===== src/rtl/fetch_pc_unit.sv =====
// ---------------------------------------------------------------------------
// fetch_pc_unit
//   Program counter and control-flow stage in front of a 1024-entry
//   instruction memory. Applies halt / return / call / absolute branch /
//   relative skip requests from decode. A 16-entry table supplies the call
//   targets and a small return-address stack holds the return addresses.
//
//   Optional feature: define FETCH_PERF_EN to add the saturating
//   cyc_cnt / flow_cnt performance counters.
//
// Parameters
//   START_PC   PC value loaded on start
//   RAS_DEPTH  return-address stack depth (1..8)
//
// Ports
//   clk        clock, all state updates on the rising edge
//   reset_n    synchronous active-low reset
//   start      begin execution from START_PC (pulse, IDLE/HALT only)
//   stall      hold PC, stack and state for this RUN cycle
//   rel_take   relative skip taken, rel_off = skip distance
//   abs_take   absolute branch taken, abs_tgt = target
//   call       subroutine call through table[call_idx]
//   ret        subroutine return
//   halt       stop execution
//   tbl_we     write table[tbl_idx] = tbl_addr (visible next cycle)
//   pc         instruction memory address (registered)
//   run        high while in RUN
//   done       high while in HALT
//   ras_err    sticky stack overflow/underflow flag
//   cyc_cnt    (FETCH_PERF_EN) unstalled RUN cycles, saturating
//   flow_cnt   (FETCH_PERF_EN) taken ret/call/abs/rel, saturating
// ---------------------------------------------------------------------------
module fetch_pc_unit #(
    parameter int unsigned START_PC  = 0,
    parameter int unsigned RAS_DEPTH = 4
) (
    input  logic        clk,
    input  logic        reset_n,
    input  logic        start,
    input  logic        stall,
    input  logic        rel_take,
    input  logic [2:0]  rel_off,
    input  logic        abs_take,
    input  logic [9:0]  abs_tgt,
    input  logic        call,
    input  logic [3:0]  call_idx,
    input  logic        ret,
    input  logic        halt,
    input  logic        tbl_we,
    input  logic [3:0]  tbl_idx,
    input  logic [9:0]  tbl_addr,
    output logic [9:0]  pc,
    output logic        run,
    output logic        done,
    output logic        ras_err
`ifdef FETCH_PERF_EN
    ,
    output logic [15:0] cyc_cnt,
    output logic [15:0] flow_cnt
`endif
);

    typedef enum logic [1:0] {
        ST_IDLE = 2'd0,
        ST_RUN  = 2'd1,
        ST_HALT = 2'd2
    } state_t;

    // Stack storage is sized for the maximum depth so a 3-bit index always
    // fits; only the first RAS_DEPTH entries are ever written.
    localparam logic [3:0] SP_FULL = 4'(RAS_DEPTH);

    state_t      state_q, state_d;
    logic [9:0]  pc_q, pc_d;
    logic        run_q, run_d;
    logic        done_q, done_d;
    logic        err_q, err_d;
    logic [3:0]  sp_q, sp_d;
    logic [9:0]  stack_q [8];
    logic [9:0]  stack_d [8];
    logic [9:0]  tbl_q [16];
    logic [9:0]  tbl_d [16];
    logic        start_ev;
    logic        flow_ev;
    logic        cyc_ev;

    logic [9:0]  pc_inc;
    logic [2:0]  top_idx;
    logic [2:0]  push_idx;

    assign pc_inc   = pc_q + 10'd1;
    assign top_idx  = 3'(sp_q - 4'd1);
    assign push_idx = sp_q[2:0];

    // NOTE: every signal written here gets a default first, so no path can
    // leave it unassigned and infer a latch.
    always_comb begin
        state_d  = state_q;
        pc_d     = pc_q;
        err_d    = err_q;
        sp_d     = sp_q;
        stack_d  = stack_q;
        tbl_d    = tbl_q;
        start_ev = 1'b0;
        flow_ev  = 1'b0;
        cyc_ev   = 1'b0;

        unique case (state_q)
            ST_IDLE, ST_HALT: begin
                if (start) begin
                    state_d  = ST_RUN;
                    pc_d     = 10'(START_PC);
                    sp_d     = 4'd0;
                    err_d    = 1'b0;
                    start_ev = 1'b1;
                end
            end
            ST_RUN: begin
                if (!stall) begin
                    cyc_ev = 1'b1;
                    // Strict priority; lower requests in the same cycle are dropped.
                    if (halt) begin
                        state_d = ST_HALT;
                    end else if (ret) begin
                        flow_ev = 1'b1;
                        if (sp_q == 4'd0) begin
                            pc_d  = pc_inc;
                            err_d = 1'b1;
                        end else begin
                            pc_d = stack_q[top_idx];
                            sp_d = sp_q - 4'd1;
                        end
                    end else if (call) begin
                        flow_ev = 1'b1;
                        // Reads the registered table, so a same-cycle write is not seen.
                        pc_d    = tbl_q[call_idx];
                        if (sp_q == SP_FULL) begin
                            err_d = 1'b1;
                        end else begin
                            stack_d[push_idx] = pc_inc;
                            sp_d              = sp_q + 4'd1;
                        end
                    end else if (abs_take) begin
                        flow_ev = 1'b1;
                        pc_d    = abs_tgt;
                    end else if (rel_take) begin
                        flow_ev = 1'b1;
                        pc_d    = pc_inc + 10'(rel_off);
                    end else begin
                        pc_d = pc_inc;
                    end
                end
            end
            default: state_d = ST_IDLE;
        endcase

        if (tbl_we) begin
            tbl_d[tbl_idx] = tbl_addr;
        end

        run_d  = (state_d == ST_RUN);
        done_d = (state_d == ST_HALT);
    end

    // NOTE: stack contents are deliberately left out of reset; the stack
    // pointer alone defines which entries are valid. The call table, by
    // contrast, must read as zero after reset.
    always_ff @(posedge clk) begin
        stack_q <= stack_d;
        if (!reset_n) begin
            state_q <= ST_IDLE;
            pc_q    <= 10'd0;
            run_q   <= 1'b0;
            done_q  <= 1'b0;
            err_q   <= 1'b0;
            sp_q    <= 4'd0;
            tbl_q   <= '{default: 10'd0};
        end else begin
            state_q <= state_d;
            pc_q    <= pc_d;
            run_q   <= run_d;
            done_q  <= done_d;
            err_q   <= err_d;
            sp_q    <= sp_d;
            tbl_q   <= tbl_d;
        end
    end

    assign pc      = pc_q;
    assign run     = run_q;
    assign done    = done_q;
    assign ras_err = err_q;

`ifdef FETCH_PERF_EN
    logic [15:0] cyc_q, cyc_d;
    logic [15:0] flow_q, flow_d;

    always_comb begin
        cyc_d  = cyc_q;
        flow_d = flow_q;
        if (start_ev) begin
            cyc_d  = 16'd0;
            flow_d = 16'd0;
        end else begin
            if (cyc_ev && cyc_q != 16'hFFFF) begin
                cyc_d = cyc_q + 16'd1;
            end
            if (flow_ev && flow_q != 16'hFFFF) begin
                flow_d = flow_q + 16'd1;
            end
        end
    end

    always_ff @(posedge clk) begin
        if (!reset_n) begin
            cyc_q  <= 16'd0;
            flow_q <= 16'd0;
        end else begin
            cyc_q  <= cyc_d;
            flow_q <= flow_d;
        end
    end

    assign cyc_cnt  = cyc_q;
    assign flow_cnt = flow_q;
`else
    logic unused_perf;
    assign unused_perf = ^{start_ev, flow_ev, cyc_ev};
`endif

endmodule


===== config.mk =====
export PLATFORM = asap7
export DESIGN_NAME = fetch_pc_unit
export DESIGN_NICKNAME = d
export VERILOG_FILES = /design/src/rtl/fetch_pc_unit.sv
export SDC_FILE = /design/constraint.sdc
export NUM_CORES = 1
export LEC_CHECK = 0
export BUFFER_PORTS_ARGS = -buffer_cell BUFx2_ASAP7_75t_R
export CAP_MARGIN = 20
export CORE_MARGIN = 2
export CORE_UTILIZATION = 60
export CORNER = TC
export DETAILED_ROUTE_END_ITERATION = 8
export PLACE_DENSITY_LB_ADDON = 0.2
export REMOVE_ABC_BUFFERS = 1
export SLEW_MARGIN = 20
export SYNTH_ARGS = -nofsm -noshare
export SYNTH_HDL_FRONTEND = slang
export SYNTH_SLANG_ARGS = --single-unit

===== constraint.sdc =====
# times in ps, capacitances in fF
create_clock -name clk -period 480 [get_ports clk]
set_input_delay 48 -clock clk [delete_from_list [all_inputs] [get_ports clk]]
set_output_delay 48 -clock clk [all_outputs]
set_load 0.5 [all_outputs]

Yosys cells after proc, flatten, opt, wreduce, memory -nomap -nowiden
Index checks and enable logic that the tools add are counted.

storage, ports and cells
  register bits after elaboration = 259
  bits of input ports = 41
  output and inout bits = 13
  logic and storage cells = 112

cells by class
  add/subtract/negate cells = 4
  order comparisons = 6
  eq/ne operators = 13
  muxes and demuxes = 41
  bitwise operators = 8
  reduce and logical (&&, ||, !) cells = 10

operators by type and width
  kind                     number
  $bwmux W160              1
  $mux W10                 14
  $bwmux W80               1
  $bmux W10 S4             1
  $demux W10 S4            1
  $bmux W10 S3             1
  $demux W10 S3            1
  $mux W4                  7
  $pmux W10 S2             1
  $ne A3 B3 Y1 const B     5
  $reduce_and A7 Y1        2
  $add A10 B1 Y10 const B  1
  $add A10 B3 Y10          1
  $ge A5 B5 Y1 const B     2
  $not A4 Y5               2
  $ge A4 B4 Y1 const B     2
  $not A3 Y4               2
  $pmux W4 S2              1
  $mux W1                  7
  $mux W2                  3
  $ne A2 B2 Y1 const B     3
  $reduce_and A6 Y1        1
  $lt A5 B1 Y1 const B     1
  $add A4 B1 Y4 const B    1
  14 further kinds         20

Longest topological paths before layout
Gate-level depths: netlist of run 1.

  depth after elaboration = 10
  mapped depth = 10

Least setup slack after synthesis of run 1
OpenSTA, ideal clock, no wires.

  path kind = flip-flop to flip-flop
  start = reg pc_q[1] (netlist: pc[1])
  end = reg pc_q[9] (netlist: pc[9])
  arrival = 410.3 ps
  slack = 52.0 ps
  stages on the path, launching flop included = 11
  buffers on the path = 0
  path through = DFFHQNx1 -> XOR2x2 -> INVx1 -> FAx1 -> FAx1 -> OR2x2 -> OR3x1 -> OR5x1 -> XNOR2x2 -> OA21x2 -> OA21x2

between the ends
  word-level cells in the longest chain between the ends = 9
  elaborated cells on any way between the ends = 10
  those cells by class = 2 x add/sub; 8 x mux

ends and longest elaborated chain
  element                   RTL line  source
  start: declaration        74        logic [9:0] pc_q, pc_d;
  start signal: assignment  180       pc_q <= pc_d;
  $add A10 B1 Y10 *         91        assign pc_inc = pc_q + 10'd1;
  $add A10 B3 Y10           148       pc_d = pc_inc + 10'(rel_off);
  $mux W10                  146       end else if (rel_take) begin
  $mux W10                  143       end else if (abs_take) begin
  $mux W10                  133       end else if (call) begin
  $mux W10 *                124       end else if (ret) begin
  $mux W10 *                122       if (halt) begin
  $mux W10 *                119       if (!stall) begin
  $pmux W10 S2 *            108       unique case (state_q)

Every way passes the cells marked *; elsewhere a longest branch is shown, timed or not. The select of a mux whose other input is x is not followed.
A chain may end at the register's enable or synchronous reset.

Worst setup path in the final report of run 1
Ends and elaborated chain as after synthesis.

==> impl_metrics.json, run 1 <==
{
  "status": "completed",
  "yosysMostFrequentCell": "NAND2x1",
  "p_switching_uw": 341,
  "swShare_pct": 24.6,
  "synth_cells": 1523,
  "synthTopCellsByCount": "273 x NAND2x1, 265 x OA211x2, 257 x DFFHQNx1, 135 x INVx1, 129 x BUFx2",
  "synth_compound_area_share_pct": 28.7,
  "hold_depth": 2,
  "synth_xor_area_share_pct": 1.87,
  "rsz0062_at_grt": "false",
  "holdCritPathClass": "input pin to flop",
  "row_count": 65,
  "crit_path_cell_trace": "XOR2x2 -> INVx1 -> FAx1 -> FAx1 -> OR2x2 -> OR3x1 -> OR5x1 -> XNOR2x2 -> OA21x2 -> OA21x2",
  "fin_crit_sh_pct": 94.3,
  "dieWidth_um": 21.8,
  "via_per_inst": 8.36,
  "reg2reg_from": "pc[1]$_SDFFE_PN0P_",
  "wirelength_um": 4250,
  "max_freq_mhz": 2210,
  "cts_resized": 0,
  "hold_slack_ps": 3.41,
  "synthFlopType": "DFFHQNx1",
  "synth_comb_area_leader": "compound AO/OA/AOI/OAI gates",
  "drive_gt1_share_pct": 35.0,
  "netlist_area_um2": 190,
  "grt_pass1_vias": 12400,
  "dr_wl_m4_um": 410,
  "fp.dieArea_um2": 476,
  "seq_area_frac_synth_pct": 39.3,
  "critPathLaunchType": "flop",
  "clkTransAtPathRegs_ps": 18,
  "whs_endpoint": "tbl_q[33]$_SDFFE_PN0P_",
  "grtUsageTotal_pct": 10.4,
  "diodes": 0,
  "powerDensity_mw_per_mm2": 6970,
  "wl_m2_um": 1640,
  "relSlewSlack_pct": 34.6,
  "reg2reg_to": "pc[9]$_SDFFE_PN0P_",
  "drc": 0,
  "yosysTopAreaCellShare_pct": 39.3,
  "r2r_cells": 10,
  "vdd_drop_max_v": 0.00261,
  "worstPathMaxFanout": 7,
  "comb_power_share_pct": 14.2,
  "htreeDepth": 1,
  "yosysWarningCount": 1,
  "tightest_slew_ps": 209,
  "layout.nets": 1553,
  "arrival_ps": 538,
  "hpwlAfterDp_um": 2670,
  "first_iter_violations": 413,
  "synth.avg_cell_area_um2": 0.125,
  "ios": 54,
  "wl_per_cell_um": 2.56,
  "hold_viol": 0,
  "ant_nets": 0,
  "clock_latency_ps": 103,
  "fin_crit_ps": 452,
  "sequentialPowerShare_pct": 50.0,
  "grt_overflow": 0,
  "leakagePower_uw": 0.186,
  "cts_tree": "built",
  "synthAdderAreaFrac_pct": 0.214,
  "grt_max_degree": 72,
  "root_buffer": "BUFx4",
  "fin_skew_ps": 8.75,
  "synth-simple-area-share_pct": 21.8,
  "initial_core_util_pct": 61.3,
  "firstDrtPassIters": 4,
  "cp_num_buf_inv": 1,
  "timing.setup.critical_path_class": "flop to flop",
  "cts_setup_buffers": 0,
  "r2r_slack_ps": 28,
  "clockBufferDepth": 3,
  "min_from": "tbl_addr[3]",
  "netlist-cell-type-count": 26,
  "critPathCaptureType": "flop",
  "grt_pass1_wl_um": 6550,
  "clock_power_share_pct": 35.7,
  "fp.coreArea_um2": 311,
  "vias": 13900,
  "drv_cap": 0,
  "cts_buffers": 30,
  "place_congestion": 0.566,
  "crit_slowest_cell": "DFFHQNx1",
  "port_buffers": 53,
  "tns_ps": 0,
  "fillers": 1703,
  "syn_to_final_growth_pct": 4.42,
  "finalSetupViolCount": 0,
  "yosys-top-cells-area": "DFFHQNx1 39%, OA211x2 16%, NAND2x1 13%, AO21x1 5.8%, BUFx2 4.9%",
  "critPathRequiredTime_ps": 566,
  "slowest_delay_ps": 70,
  "drv_slew": 0,
  "yosys.area.top_type": "DFFHQNx1",
  "internal-power_uw": 1050,
  "path_delay_family": "simple AND/OR/NAND/NOR gates",
  "holdBufCountCts": 12,
  "clock-sinks": 257,
  "synth-seq-cells": 257,
  "synth-async-reset-ratio_pct": 0,
  "chipHeight_um": 21.8,
  "route.m3.wl_um": 2130
}
[per-layer routing]
metal	GRT usage, %	part of all wire, %	up-vias
M7	0	0	-
M6	0	0	0
M5	1.48	1.8	0
M4	1.52	9.6	83
M3	22.0	50	873
M2	24.9	38	7710
M1	-	-	5235
[how the worst max path moves through the flow]
stage	start	to	slack [ps]	depth (start not counted)
2_1_floorplan	sp_q[1]$_SDFFE_PN0P_	pc[9]$_SDFFE_PN0P_	-139	7
3_3_place_gp	pc[1]$_SDFFE_PN0P_	pc[9]$_SDFFE_PN0P_	37	10
3_5_place_dp	pc[1]$_SDFFE_PN0P_	pc[9]$_SDFFE_PN0P_	32	10
4_1_cts	pc[1]$_SDFFE_PN0P_	pc[9]$_SDFFE_PN0P_	31	10
5_1_grt	pc[1]$_SDFFE_PN0P_	pc[9]$_SDFFE_PN0P_	16	10
6_report	pc[1]$_SDFFE_PN0P_	pc[9]$_SDFFE_PN0P_	28	10
[logic make-up (layout without fill, tap and decap cells)]
kind of cell	Yosys count	count (layout)
xor gates and xnor gates	22	22
AOI/OAI and AO/OA	507	507
DFF	257	257
adders and majority gates	2	2
and+or+nand+nor	471	471
buffers and inverters	264	274
[worst reg2reg max path: stages, from the launching register on]
cell and delay (ps):
DFFHQNx1 70, XOR2x2 52, INVx1 32, FAx1 61, FAx1 32, OR2x2 33, OR3x1 34, OR5x1 50
XNOR2x2 30, OA21x2 20, OA21x2 21
[sequential cells by signal, indices dropped and copies added, names as in the netlist]
register / flops
pc: 10
ras_err: 1
sp_q: 4
stack_q: 80
state_q: 2
tbl_q: 160
[cells in the final DEF, fill, tap and decap left out, types with 7 or more instances in the layout]
master	count
AND2x2	33
AND3x1	25
AO21x1	127
AO32x1	17
BUFx2	81
BUFx3	16
BUFx4f	7
BUFx8	28
DFFHQNx1	256
INVx1	135
NAND2x1	273
NOR2x1	54
OA211x2	265
OA21x2	67
OAI21x1	16
OR2x2	11
OR3x1	56
OR4x1	10
XNOR2x2	18
[through the flow]
| stage | cells | setup WS (ps) | instance area (um^2) | util, % | power, uW |
|---|---|---|---|---|---|
| CTS | 1661 | 30.7 | 199 | 63.9 | 1390 |
| global route | 1663 | 16.2 | 199 | 64.0 | 1420 |
| global placement | 1594 | 36.5 | 190 | 61.3 | 905 |
| floorplan | 1394 | -139 | 181 | - | 854 |
| detailed placement | 1594 | 31.9 | 190 | 61.3 | 907 |
| finish | 1663 | 27.6 | 199 | 64.0 | 1390 |
[final cells by class]
type                       count  area [um^2]  area share (%)
tap                          130         3.79            1.91
inverter                     135         5.90            2.97
timing repair buffer          84         6.63            3.34
sequential                   257         75.0            37.7
multi-input combinational   1002          100            50.4
clock buffer                  55         7.39            3.72
[power by group through the flow]
stage          clock network (uW)  registers [uW]  logic (uW)
2_1_floorplan                   0             716         138
3_3_place_gp                    0             714         191
3_5_place_dp                    0             714         192
4_1_cts                       497             694         195
5_1_grt                       519             694         205
6_report                      495             694         197
Power figures use the tool's default switching activity.
==> run 2, diff against run 1 <==
- ABC_AREA: unset -> 1
- CAP_MARGIN: 20 -> 40
==> run 2 against run 1 <==
Net effect: critical path depth increased by 5; synthesized cell count up 8.6%; non-clock buffer count rose by 6.
==> impl_metrics.json, run 2 <==
{
  "leakagePower_uw": 0.192,
  "synth-seq-cells": 257,
  "vias": 13900,
  "clock_latency_ps": 107,
  "placed_area_um2": 199,
  "fin_cells": 1800,
  "timing.setup.critical_path_class": "flop to flop",
  "whs_endpoint": "pc[4]$_SDFFE_PN0P_",
  "place_ws_ps": 81.1,
  "drc": 0,
  "fp.coreArea_um2": 323,
  "clock-sinks": 257,
  "arrival_ps": 518,
  "min_from": "abs_take",
  "clkTransAtPathRegs_ps": 18,
  "initial_core_util_pct": 61.7,
  "grtUsageTotal_pct": 9.65,
  "grt_max_degree": 84,
  "root_buffer": "BUFx4",
  "synth-async-reset-ratio_pct": 0,
  "netlist_area_um2": 199,
  "yosys-top-cells-area": "DFFHQNx1 38%, OA211x2 9.6%, NAND2x1 9.6%, AO21x1 7.8%, NOR2x1 5.6%",
  "grt_overflow": 0,
  "multi_input_comb_area_um2": 103,
  "port_buffers": 53,
  "ios": 54,
  "synth_cells": 1654,
  "finalSetupViolCount": 0,
  "cts_buffers": 31,
  "dpl.cell_count": 1733,
  "grt_pass1_wl_um": 6370,
  "r2r_cells": 15,
  "rsz0062_at_grt": "false",
  "netlist-cell-type-count": 33,
  "chipHeight_um": 22.2,
  "fin_skew_ps": 8.16,
  "hold_depth": 4,
  "via_per_inst": 7.73,
  "relSlewSlack_pct": 38.2,
  "regMostFlops": "tbl_q",
  "synthFlopType": "DFFHQNx1",
  "place_congestion": 0.582,
  "drive_gt1_share_pct": 27.6,
  "diodes": 0,
  "grt_pass1_vias": 12300,
  "fillers": 1780,
  "synth.avg_cell_area_um2": 0.121,
  "critPathCaptureType": "flop",
  "wl_per_cell_um": 2.31,
  "layout_common_cells": "257 x DFFHQNx1, 233 x INVx1, 218 x NAND2x1, 177 x AO21x1, 164 x OA211x2",
  "power_uw": 1470,
  "firstDrtPassIters": 4,
  "worstPathMaxFanout": 10,
  "wirelength_um": 4150,
  "drv_cap": 0,
  "fin_crit_ps": 420,
  "critPathLaunchType": "flop",
  "final_common_cell": "DFFHQNx1",
  "fp.dieArea_um2": 494,
  "stdcell_area_um2": 208,
  "first_iter_violations": 395,
  "reg2reg_from": "pc[1]$_SDFFE_PN0P_",
  "max_freq_mhz": 2380,
  "yosysTopAreaCellShare_pct": 37.6,
  "htreeDepth": 1,
  "yosysWarningCount": 1,
  "regArea_um2": 74.9,
  "reg2reg_to": "pc[9]$_SDFFE_PN0P_",
  "synthTopCellsByCount": "257 x DFFHQNx1, 234 x INVx1, 218 x NAND2x1, 177 x AO21x1, 164 x OA211x2",
  "powerDensity_mw_per_mm2": 7080,
  "hold_viol": 0,
  "hpwlAfterDp_um": 2730,
  "seq_area_frac_synth_pct": 37.6,
  "holdCritPathClass": "input pin to flop",
  "cts_tree": "built",
  "tns_ps": 0,
  "cts_resized": 0,
  "tightest_slew_ps": 198,
  "layout.nets": 1690,
  "largest_register_ffs": 160,
  "dieWidth_um": 22.2,
  "drv_slew": 0,
  "r2r_slack_ps": 60,
  "ant_nets": 0,
  "yosys.area.top_type": "DFFHQNx1",
  "syn_to_final_growth_pct": 4.47,
  "yosysMostFrequentCell": "DFFHQNx1",
  "clockBufferDepth": 3,
  "fin_crit_sh_pct": 87.5,
  "vdd_drop_max_v": 0.00220,
  "row_count": 66,
  "critPathRequiredTime_ps": 578,
  "worst_slack_ps": 60.0,
  "status": "completed"
}
==> run 2: cell count changes after synthesis, sizes merged, moves of 15 or more <==
| cell | previous run | this run |
|---|---|---|
| OAI21 | 16 | 53 |
| XNOR2 | 20 | 1 |
| AO21 | 127 | 197 |
| NOR2 | 54 | 132 |
| INV | 135 | 245 |
| AO32 | 17 | 0 |
| AOI21 | 6 | 43 |
| OA21 | 67 | 82 |
| OR3 | 56 | 12 |
| OA211 | 265 | 164 |
| NAND2 | 273 | 225 |
| AND2 | 33 | 10 |
==> run 2: critical path, stage by stage, from the launching register on <==
cell and delay, ps:
DFFHQNx1 67, XOR2x2 57, INVx1 23, FAx1 48, FAx1 35, NOR2x1 24, NAND2x1 15, NOR3x1 21
OAI21x1 23, INVx1 15, NAND2x1 11, NAND2x1 15, AOI21x1 12, BUFx2 21, OAI21x1 13, AOI21x1 11
==> run 2: cell type report <==
| class | count | share of cell area, % |
|---|---|---|
| clock buffers | 51 | 3.79 |
| clock inverters | 3 | 0.126 |
| inverters | 245 | 5.23 |
| multi-input cells | 1022 | 49.5 |
| flip-flops and latches | 257 | 36.0 |
| well taps | 132 | 1.85 |
| repair buffers | 90 | 3.49 |
==> run 2: routing by layer <==
layer	global-route usage, %	routed length [um]	up-vias
M7	0	0	-
M6	0	0	0
M5	1.67	113	0
M4	1.68	366	116
M3	21.1	2130	829
M2	21.8	1540	7528
M1	-	-	5444
==> run 2: power breakdown <==
part	switching [uW]	internal [uW]	total, uW
Combinational	130	96.3	227
Clock	234	312	546
Sequential	20.6	682	702
Total	385	1090	1470
==> run 2: cell families (layout without fill, tap and decap cells) <==
kind of cell               Yosys count  count (layout)  share of synthesized area [%]
AOI/OAI and AO/OA                  584             584                           31.4
buffers and inverters              375             389                           10.7
adders and majority gates            2               2                          0.205
and+or+nand+nor                    426             426                           19.4
DFF                                257             257                           37.6
xor gates and xnor gates            10              10                          0.804
==> run 2: how the worst max path moves through the flow <==
stage                        from            endpoint  slack (ps)  cells after the start
6_report       pc[1]$_SDFFE_PN0P_  pc[9]$_SDFFE_PN0P_          60                     15
5_1_grt        pc[1]$_SDFFE_PN0P_  pc[9]$_SDFFE_PN0P_          40                     15
4_1_cts        pc[1]$_SDFFE_PN0P_  pc[9]$_SDFFE_PN0P_          60                     15
3_5_place_dp   pc[1]$_SDFFE_PN0P_  pc[5]$_SDFFE_PN0P_          81                     13
3_3_place_gp   pc[1]$_SDFFE_PN0P_  pc[5]$_SDFFE_PN0P_          87                     13
2_1_floorplan         call_idx[0]  pc[9]$_SDFFE_PN0P_          56                      9
==> run 2: timing repair <==
action	4_1_cts	5_1_grt
hold buffers	12	1
endpoints found under the hold margin	8	1
setup buffers	0	0
==> run 2: per-stage QoR <==
| step | util [%] | hold slack (ps) |
|---|---|---|
| 2_1_floorplan | - | 50.6 |
| 3_3_place_gp | 61.6 | 69.9 |
| 3_5_place_dp | 61.6 | 70.4 |
| 4_1_cts | 64.4 | 1.48 |
| 5_1_grt | 64.4 | 0.543 |
| 6_report | 64.4 | 3.26 |
==> run 3, diff against run 2 <==
- CORE_UTILIZATION: 60 -> 55
==> run 3 against run 2 <==
Net effect: critical path depth did not move; first-iteration DRC count decreased by 8.6%; maximum frequency grew 1.2%; register-to-register slack gained 5 ps; sequential share of layout area up 0.091 points; critical endpoint is now pc[8]$_SDFFE_PN0P_; largest cell class unchanged.
==> impl_metrics.json, run 3 (synthesized netlist as in run 2, its figures left out) <==
{
  "finalSetupViolCount": 0,
  "vias": 13800,
  "dr_wl_m4_um": 294,
  "wl_per_cell_um": 2.36,
  "ios": 54,
  "initial_core_util_pct": 56.5,
  "fp.coreArea_um2": 353,
  "reg2reg_from": "pc[1]$_SDFFE_PN0P_",
  "grt_overflow": 0,
  "whs_endpoint": "pc[4]$_SDFFE_PN0P_",
  "clockBufferDepth": 3,
  "root_buffer": "BUFx4",
  "largest_register_ffs": 160,
  "wl_m2_um": 1730,
  "grt_pass1_wl_um": 6540,
  "stdcell_area_um2": 208,
  "crit_start": "pc[1]$_SDFFE_PN0P_",
  "tns_ps": 0,
  "clock_power_share_pct": 35.4,
  "swShare_pct": 26.3,
  "layout.nets": 1690,
  "firstDrtPassIters": 4,
  "cts_tree": "built",
  "port_buffers": 53,
  "r2r_slack_ps": 65,
  "diodes": 0,
  "status": "completed",
  "arrival_ps": 502,
  "clkTransAtPathRegs_ps": 16,
  "relSlewSlack_pct": 33.7,
  "first_iter_violations": 361,
  "max_freq_mhz": 2410,
  "route.m3.wl_um": 2140,
  "min_from": "abs_tgt[4]",
  "cts_buffers": 31,
  "clock-sinks": 257,
  "grtUsageTotal_pct": 9.34,
  "r2r_cells": 15,
  "grt_max_degree": 160,
  "drv_slew": 0,
  "placed_area_um2": 199,
  "holdCritPathClass": "input pin to flop",
  "layout_common_cells": "257 x DFFHQNx1, 233 x INVx1, 218 x NAND2x1, 177 x AO21x1, 164 x OA211x2",
  "timing.setup.critical_path_class": "flop to flop",
  "fin_crit_ps": 415,
  "chipHeight_um": 23.0,
  "powerDensity_mw_per_mm2": 6920,
  "rsz0062_at_grt": "false",
  "fp.dieArea_um2": 531,
  "crit_slowest_cell": "DFFHQNx1",
  "crit_top_cell": "AOI21x1",
  "reg2reg_to": "pc[8]$_SDFFE_PN0P_",
  "slowest_delay_ps": 67,
  "fin_skew_ps": 9.72,
  "wirelength_um": 4270,
  "place_congestion": 0.574,
  "comb_power_share_pct": 15.8,
  "p_switching_uw": 378,
  "clock_latency_ps": 106,
  "final_common_cell": "DFFHQNx1",
  "htreeDepth": 1,
  "critPathCaptureType": "flop",
  "ant_nets": 0,
  "vdd_drop_max_v": 0.00211,
  "fin_crit_sh_pct": 86.4,
  "hold_depth": 5,
  "syn_to_final_growth_pct": 4.21,
  "worstPathMaxFanout": 10,
  "critPathRequiredTime_ps": 567,
  "sequentialPowerShare_pct": 48.8,
  "hold_viol": 0,
  "cts_resized": 0,
  "grt_pass1_vias": 12200,
  "row_count": 69,
  "internal-power_uw": 1060,
  "dieWidth_um": 23.0,
  "drive_gt1_share_pct": 27.5,
  "tightest_slew_ps": 212,
  "regMostFlops": "tbl_q",
  "leakagePower_uw": 0.191,
  "drv_cap": 0,
  "crit_path_cell_trace": "XOR2x2 -> INVx1 -> FAx1 -> NOR2x1 -> INVx1 -> AOI21x1 -> NOR2x1 -> NAND2x1 -> NOR2x1 -> AOI21x1 -> AOI21x1 -> BUFx2 -> OAI21x1 -> BUFx2 -> AOI21x1",
  "cts_setup_buffers": 0,
  "critPathLaunchType": "flop",
  "via_per_inst": 7.65,
  "hpwlAfterDp_um": 2770,
  "drc": 0
}
==> run 3: cell types whose count changed in the layout (fill, tap and decap cells not counted) <==
| cell | before | now |
|---|---|---|
| BUFx4f | 5 | 4 |
| BUFx6f | 6 | 4 |
| BUFx24 | 1 | 0 |
| BUFx2 | 74 | 77 |
| INVx3 | 2 | 1 |
==> run 3: power groups by stage <==
stage,sequential (uW),clock [uW],combinational [uW]
after CTS,702,511,227
after detailed placement,723,0,225
after floorplan,721,0,175
after global placement,723,0,224
after global routing,703,532,238
final,702,509,228
==> run 3: final cells by class <==
| cell class | count | area, um^2 |
|---|---|---|
| multi-input combinational | 1022 | 103 |
| timing repair buffer | 90 | 7.26 |
| tap | 138 | 4.02 |
| sequential | 257 | 74.9 |
| fill | 1928 | 145 |
| clock buffer | 50 | 7.29 |
| clock inverter | 2 | 0.190 |
| inverter | 245 | 10.9 |
==> run 3: how the worst max path moves through the flow <==
| stage | to | slack, ps | cells after the start |
|---|---|---|---|
| detailed placement | pc[5]$_SDFFE_PN0P_ | 78 | 13 |
| floorplan | pc[9]$_SDFFE_PN0P_ | 56 | 9 |
| finish | pc[8]$_SDFFE_PN0P_ | 65 | 15 |
| global placement | pc[5]$_SDFFE_PN0P_ | 85 | 13 |
| global route | pc[8]$_SDFFE_PN0P_ | 53 | 15 |
| CTS | pc[8]$_SDFFE_PN0P_ | 70 | 15 |
==> run 3: stage by stage <==
stage / total power [uW] / hold slack, ps / util (%) / std cells / worst slack [ps]
after floorplan: 896 / 50.6 / - / 1524 / 55.6
after global placement: 947 / 70.3 / 56.4 / 1738 / 85.1
after detailed placement: 948 / 70.4 / 56.4 / 1738 / 77.6
after CTS: 1440 / 0.556 / 58.8 / 1803 / 69.5
after global routing: 1470 / 0.136 / 58.9 / 1804 / 52.6
final: 1440 / 7.32 / 58.9 / 1804 / 65.1
==> run 3: critical path: cells and delay by family (launching register included) <==
kind,cells,cell delay (ps)
AO/OA/AOI/OAI,5,57
flip-flops,1,67
buffers and inverters,4,81
AND/OR/NAND/NOR,4,83
adder cells (fa/ha/maj),1,48
XOR/XNOR,1,59
==> run 3: layer usage <==
layer  up-vias  share of wire [%]  global-route usage, %
M1        5442                  -                      -
M2        7625                 40                   22.0
M3         654                 50                   19.9
M4          81                6.9                   1.47
M5           0                2.4                   1.56
M6           0                  0                      0
M7           -                  0                      0
==> run 3: what timing repair did <==
item,CTS,global route
endpoints found under the setup margin,0,0
hold buffers,13,1
hold endpoints to repair,10,1
